$ cat config.mk
export PLATFORM = ihp-sg13g2
export DESIGN_NAME = gnt_lock_mux_flat
export DESIGN_NICKNAME = d
export VERILOG_FILES = /design/src/rtl/gnt_lock_mux_if.sv /design/src/rtl/gnt_lock_mux.sv /design/src/flat_wrapper.sv
export SDC_FILE = /design/constraint.sdc
export NUM_CORES = 1
export LEC_CHECK = 0
export BUFFER_PORTS_ARGS = -buffer_cell sg13g2_buf_4
export CORE_ASPECT_RATIO = 1.75
export CORE_MARGIN = 24
export CORE_UTILIZATION = 42
export CTS_CLUSTER_DIAMETER = 200
export CTS_CLUSTER_SIZE = 5
export DETAILED_ROUTE_END_ITERATION = 6
export GPL_ROUTABILITY_DRIVEN = 0
export HOLD_SLACK_MARGIN = 0.15
export PLACE_DENSITY = 0.77
export SETUP_SLACK_MARGIN = 0.4
export SYNTH_ARGS = -nofsm -noshare
export SYNTH_HDL_FRONTEND = slang
export SYNTH_SLANG_ARGS = --single-unit
$ cat constraint.sdc
create_clock -name clk -period 2.85 [get_ports clk]
set_input_delay 0.285 -clock clk [delete_from_list [all_inputs] [get_ports clk]]
set_output_delay 0.285 -clock clk [all_outputs]
set_load 0.005 [all_outputs]
$ cat src/rtl/gnt_lock_mux_if.sv
// Port bundle for gnt_lock_mux: requester side, arbiter loop, and the shared output channel.
// The master modport is the mux itself; slave is the surrounding requesters, arbiter and sink.
interface gnt_lock_mux_if #(
    parameter int N = 8,
    parameter int W = 32
);
    localparam int SW = $clog2(N);

    logic [N-1:0]   in_valid;
    logic [N*W-1:0] in_data;
    logic [N-1:0]   in_last;
    logic [N-1:0]   in_ready;
    logic [N-1:0]   arb_req;
    logic [N-1:0]   arb_gnt;
    logic           out_valid;
    logic [W-1:0]   out_data;
    logic           out_last;
    logic [SW-1:0]  out_src;
    logic           out_ready;
    logic           err_gnt;
    logic [15:0]    pkt_cnt;

    modport master (
        input  in_valid, in_data, in_last, arb_gnt, out_ready,
        output in_ready, arb_req, out_valid, out_data, out_last, out_src, err_gnt, pkt_cnt
    );

    modport slave (
        output in_valid, in_data, in_last, arb_gnt, out_ready,
        input  in_ready, arb_req, out_valid, out_data, out_last, out_src, err_gnt, pkt_cnt
    );
endinterface

$ cat src/rtl/gnt_lock_mux.sv
// Latches a one-hot arbiter grant, holds it for a whole packet (ended by last), and
// steers the granted port through a registered valid/ready output stage.
module gnt_lock_mux #(
    parameter int N = 8,
    parameter int W = 32
) (
    input  logic          clk,
    input  logic          rst,
    gnt_lock_mux_if.master bus
);
    localparam int SW = $clog2(N);

    typedef enum logic {
        IDLE,
        LOCK
    } state_t;

    state_t        state_q, state_d;
    logic [SW-1:0] sel_q, sel_d;
    logic [SW-1:0] gnt_idx;
    logic          gnt_onehot, gnt_multi;
    logic          err_d, out_free, xfer;
    logic [N-1:0]  arb_req_d, in_ready_d;

    logic          out_valid_q, out_last_q, err_q;
    logic [W-1:0]  out_data_q;
    logic [SW-1:0] out_src_q;
    logic [15:0]   pkt_cnt_q;

    // OR-reduce the index so a legal one-hot grant decodes without a priority chain.
    always_comb begin
        gnt_idx = '0;
        for (int i = 0; i < N; i++) begin
            if (bus.arb_gnt[i]) gnt_idx = gnt_idx | SW'(i);
        end
        gnt_multi  = (bus.arb_gnt & (bus.arb_gnt - N'(1))) != '0;
        gnt_onehot = (bus.arb_gnt != '0) && !gnt_multi;
    end

    assign out_free = !out_valid_q || bus.out_ready;

    always_comb begin
        // NOTE: every output gets a default before any branch so no path leaves one unassigned and infers a latch.
        state_d    = state_q;
        sel_d      = sel_q;
        err_d      = 1'b0;
        xfer       = 1'b0;
        arb_req_d  = '0;
        in_ready_d = '0;
        if (!rst) begin
            case (state_q)
                IDLE: begin
                    arb_req_d = bus.in_valid;
                    if (gnt_onehot && bus.in_valid[gnt_idx]) begin
                        sel_d   = gnt_idx;
                        state_d = LOCK;
                    end else if (gnt_multi) begin
                        err_d = 1'b1;
                    end
                end
                LOCK: begin
                    in_ready_d[sel_q] = out_free;
                    xfer              = bus.in_valid[sel_q] && out_free;
                    if (xfer && bus.in_last[sel_q]) state_d = IDLE;
                end
            endcase
        end
    end

    always_ff @(posedge clk) begin
        if (rst) begin
            state_q     <= IDLE;
            sel_q       <= '0;
            out_valid_q <= 1'b0;
            out_data_q  <= '0;
            out_last_q  <= 1'b0;
            out_src_q   <= '0;
            err_q       <= 1'b0;
            pkt_cnt_q   <= '0;
        end else begin
            // NOTE: registered state uses non-blocking assignment so every flop samples pre-edge values.
            state_q <= state_d;
            sel_q   <= sel_d;
            err_q   <= err_d;
            if (xfer) begin
                out_valid_q <= 1'b1;
                out_data_q  <= bus.in_data[sel_q*W +: W];
                out_last_q  <= bus.in_last[sel_q];
                out_src_q   <= sel_q;
            end else if (bus.out_ready) begin
                out_valid_q <= 1'b0;
            end
            // Packets are counted on input-side acceptance of the last beat, not on output drain.
            if (xfer && bus.in_last[sel_q]) pkt_cnt_q <= pkt_cnt_q + 16'd1;
        end
    end

    assign bus.arb_req   = arb_req_d;
    assign bus.in_ready  = in_ready_d;
    assign bus.out_valid = out_valid_q;
    assign bus.out_data  = out_data_q;
    assign bus.out_last  = out_last_q;
    assign bus.out_src   = out_src_q;
    assign bus.err_gnt   = err_q;
    assign bus.pkt_cnt   = pkt_cnt_q;
endmodule

$ cat src/flat_wrapper.sv
// flat-port wrapper written by rule: the top's interface ports become plain ports
module gnt_lock_mux_flat 
#(
    parameter int N = 8,
    parameter int W = 32
)
  (clk, rst, bus_in_valid, bus_in_data, bus_in_last, bus_arb_gnt, bus_out_ready, bus_in_ready, bus_arb_req, bus_out_valid, bus_out_data, bus_out_last, bus_out_src, bus_err_gnt, bus_pkt_cnt);
  gnt_lock_mux_if #(.N(N), .W(W)) bus_i ();
  input  logic clk;
  input  logic rst;
  input wire logic [$bits(bus_i.in_valid)-1:0] bus_in_valid;
  input wire logic [$bits(bus_i.in_data)-1:0] bus_in_data;
  input wire logic [$bits(bus_i.in_last)-1:0] bus_in_last;
  input wire logic [$bits(bus_i.arb_gnt)-1:0] bus_arb_gnt;
  input wire logic [$bits(bus_i.out_ready)-1:0] bus_out_ready;
  output wire logic [$bits(bus_i.in_ready)-1:0] bus_in_ready;
  output wire logic [$bits(bus_i.arb_req)-1:0] bus_arb_req;
  output wire logic [$bits(bus_i.out_valid)-1:0] bus_out_valid;
  output wire logic [$bits(bus_i.out_data)-1:0] bus_out_data;
  output wire logic [$bits(bus_i.out_last)-1:0] bus_out_last;
  output wire logic [$bits(bus_i.out_src)-1:0] bus_out_src;
  output wire logic [$bits(bus_i.err_gnt)-1:0] bus_err_gnt;
  output wire logic [$bits(bus_i.pkt_cnt)-1:0] bus_pkt_cnt;
  assign bus_i.in_valid = bus_in_valid;
  assign bus_i.in_data = bus_in_data;
  assign bus_i.in_last = bus_in_last;
  assign bus_i.arb_gnt = bus_arb_gnt;
  assign bus_i.out_ready = bus_out_ready;
  assign bus_in_ready = bus_i.in_ready;
  assign bus_arb_req = bus_i.arb_req;
  assign bus_out_valid = bus_i.out_valid;
  assign bus_out_data = bus_i.out_data;
  assign bus_out_last = bus_i.out_last;
  assign bus_out_src = bus_i.out_src;
  assign bus_err_gnt = bus_i.err_gnt;
  assign bus_pkt_cnt = bus_i.pkt_cnt;
  gnt_lock_mux #(.N(N), .W(W)) u_core (.clk(clk), .rst(rst), .bus(bus_i));
endmodule
==> results of run 1 <==
[layer usage]
layer,vias to the layer above,global-route usage [%]
Metal1,2666,-
Metal2,2453,27.8
Metal3,92,20.6
Metal4,0,0.142
Metal5,-,0
[state kept, by name, summed over array words and instances (netlist names)]
register / count
u_core.sel_q: 3
u_core.bus.err_gnt: 1
u_core.bus.out_src: 3
u_core.bus.out_data: 32
u_core.bus.out_last: 1
u_core.state_q: 1
u_core.bus.pkt_cnt: 16
u_core.bus.out_valid: 1
[per-stage QoR]
step | instances | setup slack, ps | utilization [%]
after floorplan | 510 | 1510 | -
after global placement | 872 | 1020 | 69.3
after detailed placement | 872 | 950 | 69.3
after CTS | 895 | 965 | 73.1
after global routing | 895 | 840 | 73.1
final | 895 | 953 | 73.1
[cell families (layout without fill, tap and decap cells)]
group	Yosys count	in the layout	share of synthesized area [%]
DFF	58	58	32.3
muxes	107	107	38.0
buffers and inverters	51	436	5.42
AOI/OAI and AO/OA	40	40	4.23
other	1	58	0.0825
xor gates and xnor gates	1	1	0.165
and+or+nand+nor	195	195	19.8
[power groups by stage]
stage,registers [W],clock network [W],logic [W]
floorplan,0.00112,0,0.000133
global placement,0.00112,0,0.000377
detailed placement,0.00112,0,0.000385
CTS,0.00111,0.00117,0.000387
global route,0.00111,0.00120,0.000409
finish,0.00111,0.00115,0.000389
[cell usage in the layout (no fill, tap or decap), types with 2 or more instances in the layout]
| master | instances |
|---|---|
| nand2b_1 | 6 |
| nand3_1 | 9 |
| nor2_1 | 77 |
| inv_1 | 12 |
| and3_1 | 2 |
| buf_16 | 16 |
| or4_1 | 3 |
| nand4_1 | 6 |
| tiehi | 58 |
| nor3_1 | 38 |
| buf_4 | 352 |
| and4_1 | 2 |
| and2_1 | 10 |
| or2_1 | 2 |
| or3_1 | 11 |
| dfrbpq_1 | 58 |
| nand2_1 | 12 |
| mux4_1 | 70 |
| nand3b_1 | 3 |
| mux2_1 | 36 |
| nor4_2 | 2 |
| nor4_1 | 6 |
| nor2b_1 | 5 |
| a21oi_1 | 18 |
| o21ai_1 | 20 |
| buf_1 | 54 |
[Yosys cell counts, types with 2 or more instances]
cell	n
or3_1	11
nor4_2	2
o21ai_1	20
dfrbpq_1	58
and4_1	2
and3_1	2
a21oi_1	18
buf_8	3
nor3_1	38
nand3_1	9
buf_4	5
nand2_1	12
nand2b_1	6
nor2b_1	5
nor4_1	6
buf_1	19
and2_1	10
buf_2	18
nand4_1	6
nor2_1	77
or2_1	2
nand3b_1	3
inv_1	6
mux2_1	36
or4_1	3
mux4_1	70
[worst paths after layout]
kind | from | endpoint | depth (start not counted)
setup reg to reg | u_core.sel_q[0]$_SDFFE_PP0P_ | u_core.bus.out_data[11]$_SDFFE_PP0P_ | 7
setup / recovery | u_core.sel_q[0]$_SDFFE_PP0P_ | u_core.bus.out_data[11]$_SDFFE_PP0P_ | 7
hold / removal | rst | u_core.bus.out_valid$_SDFFE_PP0P_ | 2
hold reg to reg | u_core.bus.out_src[0]$_SDFFE_PP0P_ | u_core.bus.out_src[0]$_SDFFE_PP0P_ | 2
[final cells by class]
type	instances	area (um2)	area share, %
timing repair buffer	407	5510	36.6
multi-input combinational	343	5470	36.3
sequential	58	2840	18.9
clock buffer	17	749	4.98
tie	58	421	2.80
clock inverter	6	32.7	0.217
inverter	6	32.7	0.217
==> flow_summary.yaml, run 1 <==
sta:
  post-route-min-period_ps: 1900
  tightest_slew_ps: 422
  drv_slew: 0
  finalHoldViolations: 0
  setup-violations-final: 0
  max_freq_mhz: 527
  fin_tns_setup_ps: 0
  relSlewSlack_pct: 83.2
  hold_ws_ps: 200
  rsz0062_at_grt: "false"
  drv_fanout: 1
  fin_crit_sh_pct: 66.6
  clock_skew_ps: 7.10
floorplan:
  design.core.area_um2: 20600
  io_pins: 353
  start_util_pct: 42.7
  taps: 0
  die_w_um: 157
  die_h_um: 239
  num_rows: 50
  die_area_um2: 37700
logic_synthesis:
  synth_seq_cells: 58
  netlist_area_um2: 8800
  ys.flop_type: "dfrbpq_1"
  synth_seq_area_share_pct: 32.3
  synth_top_area_share_pct: 32.3
  yosys_warnings: 1
  synth_cell_type_count: 32
  synth.top_cells.by_area: "dfrbpq_1 32%, mux4_1 30%, mux2_1 7.4%"
  synth_top_area_cell: "dfrbpq_1"
  syn_area_per_cell_um2: 19.4
  syn_inst: 453
global_routing:
  grt_max_degree: 17
  grt_pass1_vias: 5596
  overflow: 0
  grt_antenna_before_repair: 0
  grtUsageTotal_pct: 12.0
  grt_pass1_wl_mm: 47.6
clock_network:
  root_buffer: "buf_8"
  ctsResizeCount: 0
  numCtsBuffers: 17
  insertion_delay_ps: 290
  clock_sinks: 58
  cts_setup_buffers: 0
  holdBufCountCts: 0
  cts_max_level: 4
  clockBufferDepth: 2
  clk_pin_slew_ps: 30
  cts_tree: "built"
place:
  port-buffer-count: 352
  dp_hpwl_mm: 30.6
  place_area_um2: 14300
routing:
  drt_pass1_iterations: 4
  top_layer: "Metal4"
  ant_nets: 0
  metal4_length_um: 766
  vias_per_cell: 5.82
  route.layer.metal2.wl_mm: 16.5
  wl_mm: 34.1
  routed-via-count: 5211
  wl_metal3_mm: 16.8
  wl_per_cell_um: 38.1
  drc: 0
  drtIter0Drc: 312
cells_and_area:
  fillerInstances: 878
  layout-area-overhead-vs-synth_pct: 71.2
  num_antenna_cells: 0
  nets: 1174
  fin_area_um2: 15100
  drive_above_1_share_pct: 41.8
setup_path:
  cp_common_cell: "buf_1"
  end_kind: "flop"
  critPathSlowestCell: "dfrbpq_1"
  critPathMaxStageDelay_ps: 370
  cp.required_ps: 3010
  cp_data_arrival_time_ps: 2060
  cp-start-kind: "flop"
  worstPathMaxFanout: 8
  worst-path-buf-inv: 3
  cp_top_family: "buffers and inverters"
  r2r_slack_ps: 950
  crit_chain: "buf_1 > buf_1 > buf_1 > mux4_1 > mux2_1 > nor2_1 > nor3_1"
  crit_type: "reg2reg"
power:
  finalPower_w: 0.00265
  switchingPower_w: 0.000422
  p_per_area_nw_per_um2: 176
  p_leak_nw: 498
  power_frac_seq_pct: 41.9
  p_int_w: 0.00223
  vdd_drop_max_v: 0.00266
  pwr-share-comb_pct: 14.7
  swShare_pct: 15.9
  pwr-share-clk_pct: 43.5
worst_hold_path:
  hp-class: "in2reg"
run:
  cap_viol_max_count: 0
status:
  status: "finished with violations"
  failed_checks: "fanout limit"
Note: power is estimated with default switching activity, not from simulation.
==> run 2, diff against run 1 <==
- ABC_AREA: default -> 1
- PLACE_DENSITY: 0.77 -> 0.76
- clock period: 2.85 -> 1.8 ns (I/O delays scaled with it)
==> run 2 against run 1 <==
Against the previous run: the run still ends with fanout limit unresolved; wire length rose by 16%; cell count rose by 48%; sequential cell count did not move; clock power rose by 58%; critical path depth rose by 6; critical endpoint is now u_core.bus.pkt_cnt[15]$_SDFFE_PP0P_; global-route usage rose by 1.4 points; fmax rose by 22%; count of clock-buffer cells in the layout did not move.
==> flow_summary.yaml, run 2 <==
logic_synthesis:
  syn_inst: 810
  yosysMostFrequentCell: "o21ai_1"
  yosys_warnings: 1
  synth_top_area_share_pct: 31.6
  synth.top_cells.by_area: "dfrbpq_1 32%, o21ai_1 18%, a21oi_1 15%"
  synth_top_area_cell: "dfrbpq_1"
  netlist_area_um2: 8990
  synth_cell_type_count: 23
  yosys-top-cells-count: "176 x o21ai_1, 146 x a21oi_1, 99 x nand2_1, 96 x inv_1, 63 x nor2_1"
  synth_seq_cells: 58
  ys.flop_type: "dfrbpq_1"
  syn_area_per_cell_um2: 11.1
  synth_seq_area_share_pct: 31.6
sta:
  drv_fanout: 1
  rsz0062_at_grt: "true"
  max_freq_mhz: 645
  post-route-min-period_ps: 1550
  finalHoldViolations: 0
  clock_skew_ps: 6.41
  tightest_slew_ps: 314
  setup-violations-final: 0
  relSlewSlack_pct: 87.5
  fin_crit_sh_pct: 86.1
  hold_ws_ps: 216
  fin_tns_setup_ps: 0
  drv_slew: 0
routing:
  drtIter0Drc: 563
  routed-via-count: 7344
  ant_nets: 0
  drc: 0
  vias_per_cell: 5.55
  wl_mm: 39.4
  wl_per_cell_um: 29.8
  drt_pass1_iterations: 5
power:
  p_int_w: 0.00344
  pwr-share-clk_pct: 44.4
  power_frac_seq_pct: 42.7
  p_leak_nw: 427
  vdd_drop_max_v: 0.00624
  swShare_pct: 16.1
  p_per_area_nw_per_um2: 246
  switchingPower_w: 0.000662
  pwr-share-comb_pct: 12.9
floorplan:
  start_util_pct: 43.1
  num_rows: 50
  design.core.area_um2: 20900
  die_h_um: 242
  die_w_um: 159
  taps: 0
  io_pins: 353
  die_area_um2: 38300
clock_network:
  clock_sinks: 58
  clk_pin_slew_ps: 30
  cts_tree: "built"
  insertion_delay_ps: 290
  numCtsBuffers: 17
  clockBufferDepth: 2
  root_buffer: "buf_8"
  cts_max_level: 4
setup_path:
  cp-start-kind: "flop"
  critPathSlowestCell: "dfrbpq_2"
  end_kind: "flop"
  cp_data_arrival_time_ps: 1730
  critPathMaxStageDelay_ps: 230
  worstPathMaxFanout: 6
  crit_chain: "nor2_2 > inv_8 > nor2_2 > nor2_2 > nand2_2 > nand2_2 > buf_1 > nor3_2 > nand4_1 > nor3_2 > buf_1 > nand4_1 > nor2b_1"
  cp_common_cell: "nor2_2"
  cp_top_family: "simple AND/OR/NAND/NOR gates"
  worst-path-buf-inv: 3
  crit_type: "reg2reg"
  cp.required_ps: 1980
global_routing:
  grtUsageTotal_pct: 13.4
  grt_pass1_vias: 7026
  grt_antenna_before_repair: 0
  grt_max_degree: 17
  overflow: 0
  grt_pass1_wl_mm: 55.3
cells_and_area:
  largest_reg_flops: 32
  final_cell_mix: "357 x buf_4, 176 x o21ai_1, 143 x a21oi_1"
  drive_above_1_share_pct: 37.3
  final_common_cell: "buf_4"
  nets: 1602
  layout-area-overhead-vs-synth_pct: 85.2
  num_antenna_cells: 0
status:
  status: "finished with violations"
  failed_checks: "fanout limit"
place:
  port-buffer-count: 352
  dp_hpwl_mm: 33.2
run:
  cap_viol_max_count: 0
worst_hold_path:
  hp-class: "in2reg"
run 2: area by class of cell:
cell class | count | area, um2
clock buffer | 17 | 749
tie | 58 | 421
timing repair buffer | 496 | 6710
fill | 945 | 4210
multi-input combinational | 585 | 5290
clock inverter | 6 | 32.7
sequential | 58 | 2850
inverter | 103 | 599
run 2: kinds of logic after synthesis:
logic type / share of synthesized area [%]
buf+inv: 11.9
compound gates: 32.5
simple gates: 23.9
other cells: 0.0807
flops: 31.6
run 2: power groups by stage:
stage	sequential, W	combinational, W	clock (W)
3_3_place_gp	0.00176	0.000505	0
3_5_place_dp	0.00176	0.000508	0
6_report	0.00175	0.000529	0.00182
5_1_grt	0.00175	0.000571	0.00190
2_1_floorplan	0.00176	0.000124	0
4_1_cts	0.00175	0.000516	0.00184
run 2: what timing repair did:
item	CTS	global route
hold buffers	1	0
setup buffers	32	14
endpoints found under the setup margin	53	56
endpoints found under the hold margin	1	0
resized for setup	57	83
pin swaps	11	19
gates cloned	0	0
run 2: final timing paths:
check / from / to / slack (ps) / depth (start not counted)
worst max-delay path: u_core.sel_q[1]$_SDFFE_PP0P_ / u_core.bus.pkt_cnt[15]$_SDFFE_PP0P_ / 250 / 13
worst min-delay path: bus_in_data[176] / u_core.bus.out_data[16]$_SDFFE_PP0P_ / 220 / 5
worst max register to register: u_core.sel_q[1]$_SDFFE_PP0P_ / u_core.bus.pkt_cnt[15]$_SDFFE_PP0P_ / 250 / 13
worst min register to register: u_core.bus.out_last$_SDFFE_PP0P_ / u_core.bus.out_last$_SDFFE_PP0P_ / 330 / 2
run 2: through the flow:
stage,setup slack (ps),util (%),total power [W],cell area (um2),instances
2_1_floorplan,362,-,0.00189,9450,867
3_3_place_gp,170,70.7,0.00227,14800,1253
3_5_place_dp,112,70.7,0.00227,14800,1253
4_1_cts,363,76.7,0.00411,16000,1309
5_1_grt,179,79.8,0.00422,16700,1323
6_report,251,79.8,0.00410,16700,1323
run 2: worst register-to-register path: cells and delay by family, from the launching register on:
kind          cells  stage delay [ps]
flops             1              230
simple gates     10              950
buf+inv           3              250
run 2: metal layers:
metal	wire length [um]	share of wire [%]	global-route usage, %
Metal2	20100	51	34.5
Metal3	17200	44	20.4
Metal4	2140	5.4	0.317
Metal5	19	0.048	0
==> run 3, diff against run 2 <==
- REMOVE_ABC_BUFFERS: default -> 1
==> run 3 against run 2 <==
Against the previous run: the run still ends with fanout limit unresolved; worst hold slack got worse by 2.9 ps; wire length barely moved; cell count is 0.23% lower; clock skew barely moved; sequential power is essentially flat; final area up 0.26%; sequential share of layout area about the same; largest power group unchanged.
==> flow_summary.yaml, run 3 (synthesized netlist as in run 2, its figures left out) <==
cells_and_area:
  final_common_cell: "buf_4"
  final_core_util_pct: 80.0
  final-seq-area_um2: 2850
  nets: 1599
  fillerInstances: 952
  num_antenna_cells: 0
  multi_input_area_um2: 5290
  layout-area-overhead-vs-synth_pct: 85.7
  drive_above_1_share_pct: 37.1
  largest_reg_flops: 32
  final_cell_mix: "361 x buf_4, 176 x o21ai_1, 143 x a21oi_1"
  fin_area_um2: 16700
place:
  dp_slack_ps: 80.1
  place_area_um2: 14700
  port-buffer-count: 352
  dp_hpwl_mm: 32.3
floorplan:
  taps: 0
  start_util_pct: 43.1
  io_pins: 353
  design.core.area_um2: 20900
  die_h_um: 242
  die_w_um: 159
  die_area_um2: 38300
  num_rows: 50
sta:
  finalWorstSetupSlack_ps: 149
  drv_slew: 0
  rsz0062_at_grt: "true"
  setup-violations-final: 0
  fin_crit_sh_pct: 91.7
  hold_ws_ps: 213
  max_freq_mhz: 606
  tightest_slew_ps: 305
  clock_skew_ps: 6.04
  finalHoldViolations: 0
  relSlewSlack_pct: 87.8
  post-route-min-period_ps: 1650
  drv_fanout: 1
clock_network:
  clockBufferDepth: 2
  clk_pin_slew_ps: 30
  root_buffer: "buf_8"
  cts_max_level: 4
  insertion_delay_ps: 290
  clock_sinks: 58
  cts_tree: "built"
  numCtsBuffers: 17
setup_path:
  cp_top_family: "simple AND/OR/NAND/NOR gates"
  rr_worst_depth: 15
  crit_type: "reg2reg"
  cp_num_cells: 15
  r2r_slack_ps: 150
  critPathMaxStageDelay_ps: 230
  worst-path-buf-inv: 3
  critPathSlowestCell: "dfrbpq_2"
  cp-start-kind: "flop"
  r2r_start: "u_core.sel_q[2]$_SDFFE_PP0P_"
  end_kind: "flop"
  crit_path_start: "u_core.sel_q[2]$_SDFFE_PP0P_"
  crit_chain: "buf_1 > nand3_1 > nand2_1 > nor2b_2 > nand2_2 > nand2_2 > nor3_2 > inv_4 > nor2_2 > nand2_2 > nor2_2 > inv_4 > nor2_2 > a21oi_1 > nor3_1"
  r2r-end: "u_core.bus.pkt_cnt[9]$_SDFFE_PP0P_"
  cp.required_ps: 1960
  cp_data_arrival_time_ps: 1810
  cp-endpoint: "u_core.bus.pkt_cnt[9]$_SDFFE_PP0P_"
  worstPathMaxFanout: 6
power:
  p_int_w: 0.00344
  power_frac_seq_pct: 42.6
  p_per_area_nw_per_um2: 246
  pwr-share-clk_pct: 44.5
  pwr-share-comb_pct: 13.0
  p_leak_nw: 423
  switchingPower_w: 0.000672
  vdd_drop_max_v: 0.0236
  swShare_pct: 16.3
global_routing:
  grt_antenna_before_repair: 0
  overflow: 0
  grt_pass1_vias: 7031
  grtUsageTotal_pct: 13.1
  grt_max_degree: 17
  grt_pass1_wl_mm: 54.3
routing:
  vias_per_cell: 5.59
  metal4_length_mm: 2.27
  wl_per_cell_um: 29.9
  ant_nets: 0
  routed-via-count: 7376
  drtIter0Drc: 665
  drc: 0
  drt_pass1_iterations: 5
  wl_metal3_mm: 17.6
  wl_mm: 39.4
  route.layer.metal2.wl_mm: 19.5
worst_hold_path:
  hp-class: "in2reg"
run:
  cap_viol_max_count: 0
status:
  failed_checks: "fanout limit"
  status: "finished with violations"
## run 3: cell count changes in the layout (fill, tap and decap cells not counted), sizes merged
| cell | delta |
|---|---|
| dlygate4sd3 | +1 |
| buf | -4 |
## run 3: routing by layer
metal | global-route usage, % | share of wire [%] | up-vias
Metal1 | - | - | 3707
Metal4 | 0.704 | 5.8 | 10
Metal2 | 32.4 | 49 | 3337
Metal3 | 20.7 | 45 | 322
Metal5 | 0 | 0.091 | -
## run 3: area by class of cell
cell class / instances / area share, %
Tie cell: 58 / 2.52
Sequential cell: 58 / 17.0
Timing Repair Buffer: 493 / 40.6
Clock buffer: 17 / 4.49
Inverter: 103 / 3.53
Multi-Input combinational cell: 585 / 31.7
Clock inverter: 6 / 0.196
## run 3: worst min path at each step
stage	from	end	slack [ps]	cells after the start
floorplan	rst	u_core.state_q$_SDFF_PP0_	230	1
global placement	u_core.state_q$_SDFF_PP0_	u_core.state_q$_SDFF_PP0_	290	2
detailed placement	u_core.bus.out_src[0]$_SDFFE_PP0P_	u_core.bus.out_src[0]$_SDFFE_PP0P_	310	2
CTS	bus_in_data[189]	u_core.bus.out_data[29]$_SDFFE_PP0P_	190	5
global route	bus_in_data[166]	u_core.bus.out_data[6]$_SDFFE_PP0P_	190	5
finish	bus_in_data[189]	u_core.bus.out_data[29]$_SDFFE_PP0P_	210	5
## run 3: per-stage QoR
step	instances	TNS (ps)	power [W]
final	1320	0	0.00411
after global routing	1320	0	0.00422
after CTS	1300	0	0.00411
after detailed placement	1247	0	0.00227
after global placement	1247	0	0.00227
after floorplan	804	-114050	0.00188
## run 3: timing repair
| action | 4_1_cts | 5_1_grt |
|---|---|---|
| setup buffers | 28 | 20 |
| hold buffers | 2 | 0 |
| resized for setup | 59 | 88 |
| pin swaps | 12 | 22 |
| endpoints found under the setup margin | 52 | 55 |
| endpoints found under the hold margin | 6 | 0 |
| gates cloned | 0 | 0 |
## run 3: power by group through the flow
stage / Combinational [W] / Sequential [W] / Clock (W)
final: 0.000534 / 0.00175 / 0.00183
after global placement: 0.000506 / 0.00176 / 0
after global routing: 0.000574 / 0.00175 / 0.00190
after floorplan: 0.000116 / 0.00177 / 0
after detailed placement: 0.000510 / 0.00176 / 0
after CTS: 0.000519 / 0.00175 / 0.00184
## run 3: worst reg2reg max path: cells and delay by family, from the launching register on
family / cells / stage delay [ps]
compound gates: 1 / 90
flops: 1 / 230
simple gates: 11 / 990
buf+inv: 3 / 230
